### src/rtl/pa_risc_pkg.sv
// Shared definitions for the PA-RISC pipeline control logic:
// forwarding select codes, control FSM states and register address width.
package pa_risc_pkg;

    localparam int REG_AW = 5;

    localparam logic [1:0] FWD_RF  = 2'b00;
    localparam logic [1:0] FWD_EX  = 2'b01;
    localparam logic [1:0] FWD_MEM = 2'b10;
    localparam logic [1:0] FWD_WB  = 2'b11;

    typedef enum logic {
        ST_RUN     = 1'b0,
        ST_LUSTALL = 1'b1
    } state_t;

endpackage

### src/rtl/fwd_select.sv
// Per-operand forwarding matcher: picks the youngest stage writing the
// operand (EX > MEM > WB); GR0 is hardwired zero and never forwarded.
module fwd_select
    import pa_risc_pkg::*;
#(
    parameter int AW = REG_AW
) (
    input  logic [AW-1:0] i_rs,
    input  logic          i_use,
    input  logic [AW-1:0] i_ex_rd,
    input  logic [AW-1:0] i_mem_rd,
    input  logic [AW-1:0] i_wb_rd,
    input  logic          i_ex_le,
    input  logic          i_mem_le,
    input  logic          i_wb_le,
    output logic [1:0]    o_sel,
    output logic          o_ex_hit
);

    logic w_ok;
    logic w_ex;
    logic w_mem;
    logic w_wb;

    assign w_ok  = i_use && (i_rs != '0);
    assign w_ex  = w_ok && i_ex_le  && (i_ex_rd  == i_rs);
    assign w_mem = w_ok && i_mem_le && (i_mem_rd == i_rs);
    assign w_wb  = w_ok && i_wb_le  && (i_wb_rd  == i_rs);

    always_comb begin
        if (w_ex) begin
            o_sel = FWD_EX;
        end else if (w_mem) begin
            o_sel = FWD_MEM;
        end else if (w_wb) begin
            o_sel = FWD_WB;
        end else begin
            o_sel = FWD_RF;
        end
    end

    assign o_ex_hit = w_ex;

endmodule

### src/rtl/hazard_branch_ctrl.sv
// Pipeline control: operand forwarding, load-use bubble, ID-stage branch
// steering with PA-RISC delay-slot nullification, and debug event counters.
module hazard_branch_ctrl #(
    parameter int REG_AW = pa_risc_pkg::REG_AW,
    parameter int CNT_W  = 16
) (
    input  logic              clk,
    input  logic              reset,
    input  logic [REG_AW-1:0] id_ra,
    input  logic [REG_AW-1:0] id_rb,
    input  logic              id_use_ra,
    input  logic              id_use_rb,
    input  logic [REG_AW-1:0] ex_rd,
    input  logic [REG_AW-1:0] mem_rd,
    input  logic [REG_AW-1:0] wb_rd,
    input  logic              ex_rf_le,
    input  logic              mem_rf_le,
    input  logic              wb_rf_le,
    input  logic              ex_is_load,
    input  logic              id_branch,
    input  logic              id_cond,
    input  logic              id_taken,
    input  logic              id_backward,
    input  logic              id_n,
    input  logic              dmem_wait,
    output logic              pc_le,
    output logic              ifid_le,
    output logic              ifid_clr,
    output logic              cu_nop,
    output logic              ta_sel,
    output logic [1:0]        fwd_a,
    output logic [1:0]        fwd_b,
    output logic [CNT_W-1:0]  stall_cnt,
    output logic [CNT_W-1:0]  null_cnt
);
    import pa_risc_pkg::*;

    state_t             r_state;
    logic [CNT_W-1:0]   r_stall_cnt;
    logic [CNT_W-1:0]   r_null_cnt;
    logic [1:0]         w_fwd_a;
    logic [1:0]         w_fwd_b;
    logic               w_ex_a;
    logic               w_ex_b;
    logic               w_hazard;
    logic               w_taken;
    logic               w_null;

    fwd_select #(.AW(REG_AW)) u_fwd_a (
        .i_rs     (id_ra),
        .i_use    (id_use_ra),
        .i_ex_rd  (ex_rd),
        .i_mem_rd (mem_rd),
        .i_wb_rd  (wb_rd),
        .i_ex_le  (ex_rf_le),
        .i_mem_le (mem_rf_le),
        .i_wb_le  (wb_rf_le),
        .o_sel    (w_fwd_a),
        .o_ex_hit (w_ex_a)
    );

    fwd_select #(.AW(REG_AW)) u_fwd_b (
        .i_rs     (id_rb),
        .i_use    (id_use_rb),
        .i_ex_rd  (ex_rd),
        .i_mem_rd (mem_rd),
        .i_wb_rd  (wb_rd),
        .i_ex_le  (ex_rf_le),
        .i_mem_le (mem_rf_le),
        .i_wb_le  (wb_rf_le),
        .o_sel    (w_fwd_b),
        .o_ex_hit (w_ex_b)
    );

    // In LUSTALL the load has moved to MEM, so no second check is needed.
    assign w_hazard = (r_state == ST_RUN) && ex_is_load && (w_ex_a || w_ex_b);
    assign w_taken  = !id_cond || id_taken;
    assign w_null   = id_n && (!id_cond || (w_taken ^ id_backward));

    always_comb begin
        pc_le    = 1'b1;
        ifid_le  = 1'b1;
        cu_nop   = 1'b0;
        ta_sel   = 1'b0;
        ifid_clr = 1'b0;
        if (reset) begin
            pc_le   = 1'b0;
            ifid_le = 1'b0;
            cu_nop  = 1'b1;
        end else if (dmem_wait) begin
            pc_le   = 1'b0;
            ifid_le = 1'b0;
        end else if (w_hazard) begin
            pc_le   = 1'b0;
            ifid_le = 1'b0;
            cu_nop  = 1'b1;
        end else if (id_branch) begin
            ta_sel   = w_taken;
            ifid_clr = w_null;
        end
    end

    assign fwd_a = reset ? FWD_RF : w_fwd_a;
    assign fwd_b = reset ? FWD_RF : w_fwd_b;

    always_ff @(posedge clk) begin
        if (reset) begin
            r_state     <= ST_RUN;
            r_stall_cnt <= '0;
            r_null_cnt  <= '0;
        end else if (!dmem_wait) begin
            r_state <= w_hazard ? ST_LUSTALL : ST_RUN;
            if (w_hazard) begin
                r_stall_cnt <= r_stall_cnt + CNT_W'(1);
            end
            if (ifid_clr) begin
                r_null_cnt <= r_null_cnt + CNT_W'(1);
            end
        end
    end

    assign stall_cnt = r_stall_cnt;
    assign null_cnt  = r_null_cnt;

endmodule
### config.mk
export PLATFORM = asap7
export DESIGN_NAME = hazard_branch_ctrl
export DESIGN_NICKNAME = d
export VERILOG_FILES = /design/src/rtl/pa_risc_pkg.sv /design/src/rtl/fwd_select.sv /design/src/rtl/hazard_branch_ctrl.sv
export SDC_FILE = /design/constraint.sdc
export NUM_CORES = 1
export LEC_CHECK = 0
export CAP_MARGIN = 20
export CORE_ASPECT_RATIO = 1.4
export CORE_MARGIN = 1
export CORE_UTILIZATION = 60
export CORNER = BC
export CTS_CLUSTER_SIZE = 28
export DETAILED_ROUTE_END_ITERATION = 10
export DONT_BUFFER_PORTS = 1
export PLACE_DENSITY_LB_ADDON = 0.25
export SLEW_MARGIN = 20
export SYNTH_ARGS = -nofsm -noshare
export SYNTH_HDL_FRONTEND = slang
export SYNTH_SLANG_ARGS = --single-unit
### constraint.sdc
# times in ps, capacitances in fF
create_clock -name clk -period 310 [get_ports clk]
set_input_delay 15.5 -clock clk [delete_from_list [all_inputs] [get_ports clk]]
set_output_delay 15.5 -clock clk [all_outputs]
set_load 1 [all_outputs]
==> results.cfg, run 1 <==
[worst_setup_path]
start_kind = flop
end_kind = flop
crit_required_ps = 340
cp.arrival_ps = 294
cp_max_fo = 6
critPathKind = reg2reg

[clock_network]
cts_resized = 0
cts-root-buf = BUFx2
post-cts-setup-buffers = 0
numCtsBuffers = 5
cts_buffer_depth = 2
cts_tree = done
clock_latency_ps = 38
path_clk_slew_ps = 23
cts_sinks = 33
htree_levels = 2

[sta]
worst_pin_slew_ps = 140.3
setup_violations = 0
slew_headroom_pct = 56.15
rsz0062_at_grt = false
finalSetupTns_ps = 0
skew_ps = 3.762
drv_slew = 0
period_minus_slack_ps = 264.4
timing.final.hold_violations = 0
max_freq_mhz = 3783
finalCritPeriodShare_pct = 85.27

[routing]
detail_route.iter0.violations = 40
num_vias = 2615
wl_per_cell_microns = 1.961
first_pass_iters = 3
drc = 0
wirelength_microns = 696
drt.antenna.violating_nets = 0
vias_per_cell = 7.366

[global_route]
grt_max_degree = 28
grt_pass1_wl_microns = 1081
grt_usage_pct = 9.189
first_global_vias = 2389
grt_remaining_overflow = 0

[yosys]
syn-num-nets = 328
async_flop_share_pct = 0
synth_common_cells = INVx1 (44), DFFHQNx1 (33), OR3x1 (28)
synth_largest_area_cell = DFFHQNx1
synth_area_per_cell_sq_um = 0.1201
yosys_warnings = 1
synth_seq_cells = 33
synth_top_area_share_pct = 27.73
synth_area_leaders = DFFHQNx1 (28%), XNOR2x2 (10%), OR3x1 (7.1%)
synth_cell_type_count = 27
synthCells = 289
netlist_area_sq_um = 34.70
yosys_most_used_dff = DFFHQNx1
synth_most_common_cell = INVx1
synth-seq-area-share_pct = 27.73

[floorplanning]
num_rows = 33
die-area_sq_um = 92.68
die_y_microns = 11.00
start_util_pct = 61.12
io_pins = 80
core_area_sq_um = 56.77
die_w_microns = 8.427

[run_status]
outcome = finished clean

[cells_and_area]
antenna_cells = 0
n_fill_cell = 313
final_nets = 327
drive_above_1_share_pct = 25.61
final_cell_area_sq_um = 36.95
syn_to_final_growth_pct = 6.472

[placement]
place_area_sq_um = 35.75
port_buffers = 0
gp_congestion = 0.5821
dpl.hpwl_microns = 527.5

[power]
p_per_area_nw_per_um2 = 8848
power.leakage_nw = 23.17
max-vdd-ir-drop_uv = 2493

[flow_run]
max_cap_viol_count = 0

[hold_path]
hp-class = in2reg
registers in the layout, indices dropped and copies added, names as in the netlist:
name       count
null_cnt      16
r_state        1
stall_cnt     16
final timing paths:
| path | slack [ps] | cells after the start | from | to |
|---|---|---|---|---|
| hold reg to reg | 45 | 1 | null_cnt[5] | null_cnt[5] |
| hold / removal | 0.4 | 2 | reset | null_cnt[11] |
| setup reg to reg | 46 | 6 | stall_cnt[3] | stall_cnt[15] |
| setup / recovery | 46 | 6 | stall_cnt[3] | stall_cnt[15] |
layout make-up:
| class | count | area [sq um] | area share [%] |
|---|---|---|---|
| well taps | 66 | 1.925 | 5.209 |
| flip-flops and latches | 33 | 9.623 | 26.05 |
| inverters | 44 | 1.925 | 5.209 |
| clock buffers | 8 | 0.9040 | 2.447 |
| repair buffers | 4 | 0.2916 | 0.7893 |
| multi-input cells | 200 | 22.28 | 60.30 |
where the power goes:
group	total [mW]	internal (mW)	switching, mW
Combinational	0.0421	0.0268	0.0152
Clock	0.125	0.0692	0.0559
Sequential	0.160	0.160	0.000300
Total	0.327	0.255	0.0714
cell usage in the layout (no fill, tap or decap), types with 11 or more instances in the layout:
| cell | synthesis | layout |
|---|---|---|
| OR5x1 | 11 | 11 |
| OR4x1 | 14 | 14 |
| AND3x1 | 15 | 15 |
| DFFHQNx1 | 33 | 33 |
| INVx1 | 44 | 44 |
| OAI21x1 | 16 | 16 |
| XNOR2x2 | 22 | 22 |
| NOR2x1 | 11 | 11 |
| OR3x1 | 28 | 28 |
| AO21x1 | 12 | 12 |
per-layer routing:
| layer | vias to the layer above | track usage [%] | wire (microns) |
|---|---|---|---|
| M3 | 178 | 19.17 | 342 |
| M6 | 0 | 0 | 0 |
| M5 | 0 | 2.600 | 32 |
| M1 | 1008 | - | - |
| M4 | 49 | 6.080 | 103 |
| M2 | 1380 | 17.07 | 218 |
| M7 | - | 0 | 0 |
worst max-delay path, stage by stage (launching register included):
cell and delay, ps:
DFFHQNx1 50, OR5x1 47, OR5x1 49, OR5x1 45
OR4x1 33, OAI21x1 10, AND3x2 23
what timing repair did:
action	CTS	global route
endpoints found under the setup margin	0	0
hold buffers	4	0
endpoints found under the hold margin	13	0
kinds of logic (layout without fill, tap and decap cells):
| kind of cell | Yosys count | in the layout | share of synthesized area [%] |
|---|---|---|---|
| simple gates | 117 | 117 | 32.18 |
| buf+inv | 56 | 56 | 8.067 |
| flops | 33 | 33 | 27.73 |
| compound gates | 51 | 51 | 17.23 |
| xor+xnor | 32 | 32 | 14.79 |
metrics by stage:
stage | setup slack, ps | hold WS (ps) | std cells | power (mW) | utilization [%]
3_3_place_gp | 46.86 | 11.74 | 343 | 0.2054 | 62.97
4_1_cts | 47.05 | 0.5364 | 355 | 0.3275 | 65.07
5_1_grt | 39.63 | 0.5196 | 355 | 0.3337 | 65.07
3_5_place_dp | 44.31 | 11.75 | 343 | 0.2057 | 62.97
6_report | 45.65 | 0.3789 | 355 | 0.3269 | 65.07
2_1_floorplan | 54.53 | 40.12 | 289 | 0.2074 | -
Note: power is estimated with default switching activity, not from simulation.
==> inputs of run 2 (changes only) <==
--- a/config.mk
+++ b/config.mk
@@ -6,9 +6,11 @@
 export NUM_CORES = 1
 export LEC_CHECK = 0
 export CAP_MARGIN = 20
+export CELL_PAD_IN_SITES_DETAIL_PLACEMENT = 1
+export CELL_PAD_IN_SITES_GLOBAL_PLACEMENT = 1
 export CORE_ASPECT_RATIO = 1.4
 export CORE_MARGIN = 1
-export CORE_UTILIZATION = 60
+export CORE_UTILIZATION = 48
 export CORNER = BC
 export CTS_CLUSTER_SIZE = 28
 export DETAILED_ROUTE_END_ITERATION = 10
==> run 2 against run 1 <==
  * Utilization shrank 11 points
  * Sequential share of layout area shrank 0.37 points
  * Non-clock buffer count did not move
  * Clock power up 35%
  * Die area increased by 20%
  * Wire length rose by 12%
  * Critical path depth did not move
  * Largest cell class unchanged
  * Clock-buffer cell count unchanged
==> results.cfg, run 2 (synthesis gave the netlist of run 1 again) <==
[run_status]
outcome = finished clean

[global_route]
grt_pass1_wl_microns = 1207
grt_max_degree = 28
grt_usage_pct = 8.447
grt_remaining_overflow = 0
first_global_vias = 2536

[cells_and_area]
final_common_cell = INVx1
antenna_cells = 0
fin_cells = 361
final_nets = 327
drive_above_1_share_pct = 25.61
syn_to_final_growth_pct = 8.027
post-route-util_pct = 54.10
n_fill_cell = 504
most-common-layout-cells = INVx1 (44), DFFHQNx1 (33), OR3x1 (28)
final_cell_area_sq_um = 37.49

[routing]
first_pass_iters = 3
drt.antenna.violating_nets = 0
drc = 0
vias_per_cell = 7.075
num_vias = 2554
wl_per_cell_microns = 2.161
wirelength_microns = 780
detail_route.iter0.violations = 45

[power]
internal_power_uw = 294.4
seqPwrFrac_pct = 43.0
max-vdd-ir-drop_uv = 2613
switchingPower_uw = 76.95
p_sw_share_pct = 20.72
power.leakage_nw = 23.58
total_power_uw = 371.4
combPwrFrac_pct = 11.5
p_clk_share_pct = 45.5
p_per_area_nw_per_um2 = 9907

[sta]
slew_headroom_pct = 55.36
finalCritPeriodShare_pct = 86.15
finalWorstSetupSlack_ps = 42.93
hold-worst-slack_ps = 3.329
drv_slew = 0
setup_violations = 0
worst_pin_slew_ps = 142.9
timing.final.hold_violations = 0
skew_ps = 3.617
finalSetupTns_ps = 0
rsz0062_at_grt = false
max_freq_mhz = 3744
period_minus_slack_ps = 267.1

[floorplanning]
io_pins = 80
core_area_sq_um = 69.28
die_w_microns = 9.185
die_y_microns = 12.06
num_rows = 36
start_util_pct = 50.08
die-area_sq_um = 110.8

[flow_run]
max_cap_viol_count = 0

[worst_setup_path]
critical_path.startpoint = stall_cnt[3]
cp_max_fo = 6
r2r_slack_ps = 43
critPathKind = reg2reg
crit_cells = 6
r2r_start = stall_cnt[3]
start_kind = flop
reg2reg_depth = 6
crit_required_ps = 340
cpPeakStageDelay_ps = 51
critPathSlowestCell = DFFHQNx1
crit_end = stall_cnt[15]
crit_chain = OR5x1, OR5x1, OR5x1, OR4x1, OAI21x1, AND3x2
reg2reg_to = stall_cnt[15]
end_kind = flop
cpMostUsedCell = OR5x1
crit_buf_inv = 0
cp_top_family = simple AND/OR/NAND/NOR gates
cp.arrival_ps = 297

[placement]
place_area_sq_um = 35.93
pre_cts_slack_ps = 42.87
dpl.hpwl_microns = 602.7
gp_congestion = 0.5757
placed_cells = 349
port_buffers = 0

[clock_network]
cts_buffer_depth = 2
cts-root-buf = BUFx2
htree_levels = 2
cts_resized = 0
clock_latency_ps = 39
path_clk_slew_ps = 26
numCtsBuffers = 5
cts_sinks = 33
cts_tree = done
post-cts-setup-buffers = 0

[hold_path]
min-delay-start = dmem_wait
hp-class = in2reg
==> run 2: repair_timing <==
action	4_1_cts	5_1_grt
hold buffers	4	0
endpoints found under the setup margin	0	0
hold endpoints to repair	13	0
==> run 2: worst min-delay path by stage <==
stage	to	slack (ps)	cells after the start
after floorplan	null_cnt[5]	40	1
after global placement	null_cnt[12]	12	1
after detailed placement	null_cnt[12]	12	1
after CTS	stall_cnt[14]	3	3
after global routing	stall_cnt[14]	2	3
final	stall_cnt[14]	3	3
==> run 2: power groups by stage <==
stage | Sequential [mW] | Clock (mW) | Combinational [mW]
6_report | 0.160 | 0.169 | 0.0426
5_1_grt | 0.160 | 0.175 | 0.0440
4_1_cts | 0.160 | 0.170 | 0.0428
3_5_place_dp | 0.166 | 0 | 0.0398
3_3_place_gp | 0.166 | 0 | 0.0392
2_1_floorplan | 0.166 | 0 | 0.0410
==> run 2: metal layers <==
metal | GRT usage [%] | routed length [microns]
M7 | 0 | 0
M2 | 14.69 | 258
M4 | 5.240 | 93
M5 | 2.477 | 33
M6 | 0 | 0
M3 | 18.60 | 394
==> run 2: cell type report <==
class | instances | area [sq um] | share of cell area (%)
multi-input cells | 200 | 22.28 | 59.43
repair buffers | 4 | 0.2916 | 0.7779
inverters | 44 | 1.925 | 5.134
flip-flops and latches | 33 | 9.623 | 25.67
well taps | 72 | 2.100 | 5.601
clock buffers | 8 | 1.268 | 3.384
==> run 2: tightest hold or removal path: stages <==
cell    delay, ps
OR3x1          12
NOR3x1         11
OA21x2         17
==> inputs of run 3 (changes only) <==
==> constraint.sdc (replaced) <==
# times in ps, capacitances in fF
create_clock -name clk -period 310 [get_ports clk]
set_input_delay 31 -clock clk [delete_from_list [all_inputs] [get_ports clk]]
set_output_delay 31 -clock clk [all_outputs]
set_load 1 [all_outputs]
==> run 3 against run 2 <==
  * Critical path depth stayed put
  * Non-clock buffer count decreased by 1
  * Total power fell by 12%
  * Clock skew increased by 0.26 ps
  * Worst setup slack improved by 3.5 ps
  * Flip-flop and latch count unchanged
  * Register-to-register slack better by 4 ps
  * Largest cell class unchanged
==> results.cfg, run 3 (synthesis gave the netlist of run 1 again) <==
[run_status]
outcome = finished clean

[power]
p_clk_share_pct = 38.7
max-vdd-ir-drop_uv = 2378
combPwrFrac_pct = 12.7
seqPwrFrac_pct = 48.7
p_per_area_nw_per_um2 = 8860
total_power_uw = 328.4
switchingPower_uw = 72.96
power.leakage_nw = 23.21
p_sw_share_pct = 22.22
internal_power_uw = 255.4

[hold_path]
hp-class = in2reg
holdPathStages = 3
min-delay-start = reset
min_to = null_cnt[6]

[worst_setup_path]
critPathKind = reg2reg
crit_buf_inv = 0
r2r_slack_ps = 46
cp_top_family = simple AND/OR/NAND/NOR gates
critPathSlowestCell = DFFHQNx1
reg2reg_depth = 6
r2r_start = stall_cnt[1]
cpPeakStageDelay_ps = 51
cpMostUsedCell = OR5x1
crit_required_ps = 341
crit_chain = OR5x1, OR5x1, OR5x1, OR4x1, OAI21x1, AND3x2
end_kind = flop
cp.arrival_ps = 294
reg2reg_to = stall_cnt[15]
cp_max_fo = 6
start_kind = flop

[global_route]
grt_pass1_wl_microns = 1212
first_global_vias = 2537
grt_max_degree = 28
grt_usage_pct = 8.476
grt_remaining_overflow = 0

[floorplanning]
num_rows = 36
start_util_pct = 50.08
die-area_sq_um = 110.8
die_y_microns = 12.06
die_w_microns = 9.185
core_area_sq_um = 69.28
io_pins = 80

[clock_network]
cts_tree = done
post-cts-setup-buffers = 0
htree_levels = 2
cts_buffer_depth = 2
numCtsBuffers = 5
clock_latency_ps = 38
path_clk_slew_ps = 25
cts-root-buf = BUFx2
cts_sinks = 33

[sta]
setup_violations = 0
hold-worst-slack_ps = 6.916
max_freq_mhz = 3794
period_minus_slack_ps = 263.5
finalSetupTns_ps = 0
rsz0062_at_grt = false
finalCritPeriodShare_pct = 85.01
drv_slew = 0
worst_pin_slew_ps = 139.0
timing.final.hold_violations = 0
skew_ps = 3.873
slew_headroom_pct = 56.58
finalWorstSetupSlack_ps = 46.45

[placement]
pre_cts_slack_ps = 45.12
port_buffers = 0
place_area_sq_um = 36.01
gp_congestion = 0.5792
dpl.hpwl_microns = 598.7

[routing]
first_pass_iters = 3
wl_per_cell_microns = 2.156
wirelength_microns = 776
vias_per_cell = 7.161
detail_route.iter0.violations = 63
num_vias = 2578
drc = 0
drt.antenna.violating_nets = 0

[cells_and_area]
final_cell_area_sq_um = 37.06
drive_above_1_share_pct = 25.35
final_nets = 326
antenna_cells = 0
syn_to_final_growth_pct = 6.808
final_common_cell = INVx1
most-common-layout-cells = INVx1 (44), DFFHQNx1 (33), OR3x1 (28)

[flow_run]
max_cap_viol_count = 0
==> run 3: cell types whose count changed in the layout (fill, tap and decap cells not counted), sizes merged <==
cell	before	now
BUF	12	11
==> run 3: how the worst max path moves through the flow <==
stage                 startpoint            end  cells after the start
global route        stall_cnt[1]  stall_cnt[15]                      6
global placement    stall_cnt[3]  stall_cnt[15]                      6
detailed placement  stall_cnt[3]  stall_cnt[15]                      6
floorplan           stall_cnt[3]  stall_cnt[15]                      6
CTS                 stall_cnt[1]  stall_cnt[15]                      6
finish              stall_cnt[1]  stall_cnt[15]                      6
==> run 3: final cells by class <==
class | instances | area (sq um)
fill | 514 | 32.22
multi-input combinational | 200 | 22.28
sequential | 33 | 9.623
tap | 72 | 2.100
inverter | 44 | 1.925
clock buffer | 8 | 0.9040
timing repair buffer | 3 | 0.2333
==> run 3: timing repair <==
item                                   in CTS  in global routing
hold buffers                                2                  0
gates resized for setup                     0                  0
endpoints found under the hold margin      10                  0
==> run 3: routing by layer <==
metal	vias up	routed length [microns]	track usage, %
M5	0	29	2.365
M2	1367	264	15.65
M1	1006	-	-
M3	170	380	17.83
M6	0	0	0
M4	35	102	5.459
M7	-	0	0
==> run 3: power groups by stage <==
stage	logic [mW]	registers (mW)	clock network [mW]
detailed placement	0.0396	0.166	0
global placement	0.0392	0.166	0
global route	0.0431	0.160	0.133
CTS	0.0418	0.160	0.128
floorplan	0.0410	0.166	0
finish	0.0416	0.160	0.127
==> run 3: per-stage QoR <==
stage,instances,util [%]
6_report,360,53.49
5_1_grt,360,53.49
4_1_cts,360,53.49
3_5_place_dp,350,51.98
3_3_place_gp,350,51.98
2_1_floorplan,289,-
==> run 3: worst reg2reg max path, stage delays in order (launching register included) <==
cell	delay, ps
DFFHQNx1	51
OR5x1	45
OR5x1	49
OR5x1	46
OR4x1	34
OAI21x1	10
AND3x2	21
